### src/rtl/centroid_moment_pkg.sv
// Shared constants, typedefs and octant encoding for the ORB intensity-centroid
// moment unit.
package centroid_moment_pkg;

  localparam int PIX_W    = 8;
  localparam int WIN_SZ   = 37;
  localparam int RAD      = (WIN_SZ - 1) / 2;
  localparam int MOM_BITS = 24;
  localparam int C_W      = 14;
  localparam int Y_W      = 17;
  localparam int S_W      = 19;

  typedef logic [PIX_W-1:0]           pix_t;
  typedef logic [C_W-1:0]             csum_t;
  typedef logic signed [Y_W-1:0]      ysum_t;
  typedef logic [S_W-1:0]             ssum_t;
  typedef logic signed [MOM_BITS-1:0] mom_t;

  typedef struct packed {
    csum_t c;
    ysum_t y;
  } colsum_t;

  typedef struct packed {
    logic y_neg;
    logic x_neg;
    logic y_dom;
  } octant_t;

  function automatic octant_t octant_of(mom_t mx, mom_t my);
    octant_t o;
    int ax;
    int ay;
    ax = (mx < 0) ? -int'(mx) : int'(mx);
    ay = (my < 0) ? -int'(my) : int'(my);
    o.y_neg = my < 0;
    o.x_neg = mx < 0;
    o.y_dom = ay > ax;
    return o;
  endfunction

endpackage

### src/rtl/centroid_col_history.sv
// WIN-deep enabled shift register of per-column {C,Y} sums; dout is the
// column leaving the window.
import centroid_moment_pkg::*;

module centroid_col_history #(
  parameter int DEPTH = WIN_SZ
) (
  input  logic    clk,
  input  logic    rst,
  input  logic    ena,
  input  colsum_t din,
  output colsum_t dout
);

  colsum_t q [DEPTH];

  always_ff @(posedge clk or negedge rst) begin
    if (!rst) begin
      for (int i = 0; i < DEPTH; i++) q[i] <= '0;
    end else if (ena) begin
      q[0] <= din;
      for (int i = 1; i < DEPTH; i++) q[i] <= q[i-1];
    end
  end

  assign dout = q[DEPTH-1];

endmodule

### src/rtl/centroid_moment.sv
// Sliding 37x37 intensity-centroid moments (m10, m01) with frame position.
// Optional `octant` output when CENTROID_OCTANT_EN is defined.
import centroid_moment_pkg::*;

module centroid_moment #(
  parameter int PIXEL_WIDTH = PIX_W,
  parameter int IMG_W       = 640,
  parameter int IMG_H       = 480,
  parameter int WIN         = WIN_SZ,
  parameter int MOM_W       = MOM_BITS
) (
  input  logic                          clk,
  input  logic                          rst,
  input  logic                          ena,
  input  logic [WIN*PIXEL_WIDTH-1:0]    col_in,
  output logic signed [MOM_W-1:0]       m10,
  output logic signed [MOM_W-1:0]       m01,
  output logic                          mom_valid,
  output logic [9:0]                    cx,
  output logic [8:0]                    cy
`ifdef CENTROID_OCTANT_EN
  ,
  output logic [2:0]                    octant
`endif
);

  localparam int         RR       = (WIN - 1) / 2;
  localparam logic [9:0] COL_LAST = 10'(IMG_W - 1);
  localparam logic [8:0] ROW_LAST = 9'(IMG_H - 1);
  localparam logic [9:0] COL_EDGE = 10'(WIN - 1);
  localparam logic [8:0] ROW_EDGE = 9'(WIN - 1);
  localparam logic [9:0] COL_OFF  = 10'(RR);
  localparam logic [8:0] ROW_OFF  = 9'(RR);

  csum_t      c_sum;
  ysum_t      y_sum;
  csum_t      c1;
  ysum_t      y1;
  logic [9:0] col_cnt;
  logic [8:0] row_cnt;
  logic [9:0] pos_col;
  logic [8:0] pos_row;
  colsum_t    hin;
  colsum_t    hout;
  ssum_t      s;
  ssum_t      s_n;
  logic signed [MOM_W-1:0] m10_n;
  logic signed [MOM_W-1:0] m01_n;

  always_comb begin
    int ca;
    int ya;
    ca = 0;
    ya = 0;
    for (int k = 0; k < WIN; k++) begin
      ca += int'(col_in[k*PIXEL_WIDTH +: PIXEL_WIDTH]);
      ya += (k - RR) * int'(col_in[k*PIXEL_WIDTH +: PIXEL_WIDTH]);
    end
    c_sum = csum_t'(ca);
    y_sum = ysum_t'(ya);
  end

  // Stage 1: column sums, tagged with the column's frame position
  always_ff @(posedge clk or negedge rst) begin
    if (!rst) begin
      c1      <= '0;
      y1      <= '0;
      col_cnt <= '0;
      row_cnt <= '0;
      pos_col <= '0;
      pos_row <= '0;
    end else if (ena) begin
      c1      <= c_sum;
      y1      <= y_sum;
      col_cnt <= pos_col;
      row_cnt <= pos_row;
      if (pos_col == COL_LAST) begin
        pos_col <= '0;
        pos_row <= (pos_row == ROW_LAST) ? '0 : pos_row + 9'd1;
      end else begin
        pos_col <= pos_col + 10'd1;
      end
    end
  end

  assign hin = {c1, y1};

  centroid_col_history #(
    .DEPTH (WIN)
  ) u_hist (
    .clk  (clk),
    .rst  (rst),
    .ena  (ena),
    .din  (hin),
    .dout (hout)
  );

  // Window shifts left by one: old columns lose one x step each
  always_comb begin
    s_n   = ssum_t'(int'(s) + int'(c1) - int'(hout.c));
    m01_n = MOM_W'(int'(m01) + int'(y1) - int'(hout.y));
    m10_n = MOM_W'(int'(m10) - int'(s)
                   + (RR + 1) * int'(hout.c)
                   + RR * int'(c1));
  end

  always_ff @(posedge clk or negedge rst) begin
    if (!rst) begin
      s         <= '0;
      m10       <= '0;
      m01       <= '0;
      mom_valid <= 1'b0;
      cx        <= '0;
      cy        <= '0;
    end else if (ena) begin
      s         <= s_n;
      m10       <= m10_n;
      m01       <= m01_n;
      mom_valid <= (col_cnt >= COL_EDGE) && (row_cnt >= ROW_EDGE);
      cx        <= col_cnt - COL_OFF;
      cy        <= row_cnt - ROW_OFF;
    end else begin
      mom_valid <= 1'b0;
    end
  end

`ifdef CENTROID_OCTANT_EN
  always_ff @(posedge clk or negedge rst) begin
    if (!rst) begin
      octant <= '0;
    end else if (ena) begin
      octant <= octant_of(mom_t'(m10_n), mom_t'(m01_n));
    end
  end
`endif

endmodule

### config.mk
export PLATFORM = asap7
export DESIGN_NAME = centroid_moment
export DESIGN_NICKNAME = d
export VERILOG_FILES = /design/src/rtl/centroid_moment_pkg.sv /design/src/rtl/centroid_col_history.sv /design/src/rtl/centroid_moment.sv
export SDC_FILE = /design/constraint.sdc
export NUM_CORES = 2
export LEC_CHECK = 0
export BUFFER_PORTS_ARGS = -buffer_cell BUFx2_ASAP7_75t_R
export CAP_MARGIN = 20
export CORE_ASPECT_RATIO = 1.75
export CORE_UTILIZATION = 45
export CORNER = TC
export DETAILED_ROUTE_END_ITERATION = 10
export PLACE_DENSITY_LB_ADDON = 0.2
export SYNTH_ARGS = -nofsm -noshare
export SYNTH_HDL_FRONTEND = slang
export SYNTH_SLANG_ARGS = --single-unit
### constraint.sdc
# times in ps, capacitances in fF
create_clock -name clk -period 1870 [get_ports clk]
set_clock_uncertainty 10 [all_clocks]
set_input_delay 0 -clock clk [delete_from_list [all_inputs] [get_ports clk]]
set_output_delay 0 -clock clk [all_outputs]
set_load 3 [all_outputs]
==> impl_metrics.env <==
export IMPL_fmax_mhz=677.8
export IMPL_tightest_slew_ps=347.4
export IMPL_clock_latency_ps=104
export IMPL_ys_async_sr_fraction=1.000
export IMPL_crit_top_cell="FAx1"
export IMPL_cts_tree="built"
export IMPL_cts_clk_slew_worst_paths_ps=19
export IMPL_finalCriticalPeriod_ps=1475
export IMPL_rsz0062_at_grt="false"
export IMPL_io_buffer_count=366
export IMPL_hold_depth=7
export IMPL_nets=11020
export IMPL_n_antenna_cell=0
export IMPL_path_class="in2reg"
export IMPL_cp_num_buf_inv=10
export IMPL_grt_max_degree=190
export IMPL_clock_sinks=1303
export IMPL_wl_per_cell_um=2.558
export IMPL_rrSetupSlack_ps=637
export IMPL_synth_top_area_cell="DFFASRHQNx1"
export IMPL_setup_viol=0
export IMPL_crit_required_ps=1937
export IMPL_synthTopCellsByArea="DFFASRHQNx1, FAx1, AOI21x1"
export IMPL_timing_rr_end="m10[23]$_DFFE_PN0P_"
export IMPL_area_growth_pct=9.455
export IMPL_syn_inst=8369
export IMPL_path_delay_family="adder cells"
export IMPL_cp_start_kind="input pin"
export IMPL_violations="slew limit"
export IMPL_place_area_sq_um=1315
export IMPL_ys_top_cells_by_count="INVx1, DFFASRHQNx1, AND2x2"
export IMPL_die_x_um=41.59
export IMPL_vias=72680
export IMPL_ant_nets=0
export IMPL_period_share=0.7889
export IMPL_critPathMaxFanout=7
export IMPL_postCtsSetupBuffers=0
export IMPL_end_kind="flop"
export IMPL_rr_worst_depth=36
export IMPL_min_from="ena"
export IMPL_die_h_um=71.28
export IMPL_yosysMostFrequentCell="INVx1"
export IMPL_start_util=0.4518
export IMPL_track_usage=0.1097
export IMPL_rows=256
export IMPL_drtIter0Drc=1908
export IMPL_vias_per_cell=6.931
export IMPL_drv_cap=0
export IMPL_status="finished with violations"
export IMPL_cts_htree_levels=2
export IMPL_reg2reg_from="u_hist.dout[17]$_DFFE_PN0P_"
export IMPL_hold_path_class="in2reg"
export IMPL_relSlewSlack=-0.08571
export IMPL_syn_area_per_cell_sq_um=0.1475
export IMPL_first_global_vias=71260
export IMPL_yosysSeqAreaShare=0.4001
export IMPL_slew_violations=48
export IMPL_drive_above_1_share=0.2877
export IMPL_wirelength_um=26820
export IMPL_gr_total_overflow=0
export IMPL_ios=367
export IMPL_root_buffer="BUFx16f"
export IMPL_yosysTopAreaCellShare=0.4001
export IMPL_stdcell_area_sq_um=1351
export IMPL_setup_tns_ps=0
export IMPL_yosysUniqueCellTypes=41
export IMPL_ys_flop_type="DFFASRHQNx1"
export IMPL_dieArea_sq_um=2965
export IMPL_min_to="u_hist.q[115]$_DFFE_PN0P_"
export IMPL_place_hpwl_um=21750
export IMPL_cts_max_path_buffers=3
export IMPL_grt_pass1_wl_um=41090
export IMPL_drcViolationCount=0
export IMPL_ys_warn_count=1
export IMPL_critPathArrivalTime_ps=1543
export IMPL_hold_viol=0
export IMPL_crit_path_top_delay_cell="FAx1"
export IMPL_ys_seq_elements=1303
export IMPL_synthesis_area_sq_um=1234
export IMPL_cpPeakStageDelay_ps=122
export IMPL_drt_first_pass_iters=4
export IMPL_design_core_area_sq_um=2732
export IMPL_cts_buffers=58
export IMPL_place_gp_congestion=0.7162
per-stage QoR:
stage | hold WS (ps) | worst slack, ps | std cells | util
6_report | 18.64 | 394.7 | 10490 | 0.4945
5_1_grt | 10.18 | 341.5 | 10490 | 0.4945
4_1_cts | 0.8358 | 421.9 | 10480 | 0.4937
3_5_place_dp | -8.569 | 301.8 | 10350 | 0.4814
3_3_place_gp | -7.597 | 325.3 | 10350 | 0.4814
2_1_floorplan | -31.16 | 469.4 | 9671 | -
cell families (layout without fill, tap and decap cells):
group	count (synthesis)	in the layout	share of synthesized area
buffers and inverters	1945	2119	0.07778
DFF	1303	1303	0.4001
adders and majority gates	1028	1028	0.1637
xor gates and xnor gates	608	608	0.07901
and+or+nand+nor	1905	1905	0.1358
other	1	1303	0.00003543
AOI/OAI and AO/OA	1579	1579	0.1435
placed cells by master (no fill, tap or decap), drive strengths merged:
master        n
AOI22         2
MAJ         106
NAND2       374
OA21        334
OAI22         5
OA211        21
NOR3          4
AOI21       968
OAI21        39
AO31          2
OR4          16
XOR2        192
AO221        16
AND4         11
BUF         527
INV        1588
AO22         14
NAND3         2
OA22          8
FA          922
AOI221        1
AOI211        3
AND2       1132
XNOR2       416
OA33          1
OA221         2
AO21        149
AO222         1
OR5           6
CKINVDC       4
AND3         95
AO32         11
TIEHI      1303
NOR2        120
AO211         2
OR3          75
OR2          70
DFFASRHQN  1303
timing repair:
action,in CTS,in global routing
endpoints found under the setup margin,0,0
endpoints found under the hold margin,384,0
hold buffers,23,0
worst max path at each step:
stage | start | endpoint | slack [ps] | cells after the start
floorplan | col_in[65] | y1[16]$_DFFE_PN0P_ | 469 | 41
global placement | col_in[64] | y1[16]$_DFFE_PN0P_ | 325 | 37
detailed placement | col_in[64] | y1[16]$_DFFE_PN0P_ | 302 | 37
CTS | col_in[64] | y1[16]$_DFFE_PN0P_ | 422 | 37
global route | col_in[64] | y1[16]$_DFFE_PN0P_ | 341 | 37
finish | col_in[64] | y1[16]$_DFFE_PN0P_ | 395 | 37
sequential cells by signal (all words and copies together), names as in the netlist:
| name | count |
|---|---|
| y1 | 17 |
| u_hist.dout | 31 |
| cx | 10 |
| pos_col | 10 |
| row_cnt | 9 |
| s | 19 |
| u_hist.q | 1116 |
| c1 | 14 |
| cy | 9 |
| mom_valid | 1 |
| m01 | 24 |
| pos_row | 9 |
| col_cnt | 10 |
| m10 | 24 |
area by class of cell:
cell class	count	area [sq um]
clock inverters	18	2.799
repair buffers	438	36.22
well taps	641	18.69
multi-input cells	5120	644.4
clock buffers	89	29.07
fillers	13570	1381
inverters	1574	68.99
flip-flops and latches	1303	493.9
tie cells	1303	56.99
metal layers:
layer  share of wire  wire length [um]  up-vias  global-route usage
M6          0.000075                 2        8          0.00004197
M2              0.29              7650    43820              0.2074
M5             0.090              2405       10             0.05935
M3              0.55             14880     3281              0.2477
M1                 -                 -    25000                   -
M4             0.069              1847      564             0.01929
M7            0.0013                34        -            0.001031
worst reg2reg max path, delay by kind of cell (launching register included):
kind | cells | stage delay [ps]
xor+xnor | 2 | 77
buf+inv | 10 | 183
simple gates | 3 | 87
flops | 1 | 106
compound gates | 3 | 74
fa+ha+maj | 18 | 670
Power is left out: the tool's default activity adds up to more than one toggle a clock period on the data nets, which glitch-free logic cannot reach.
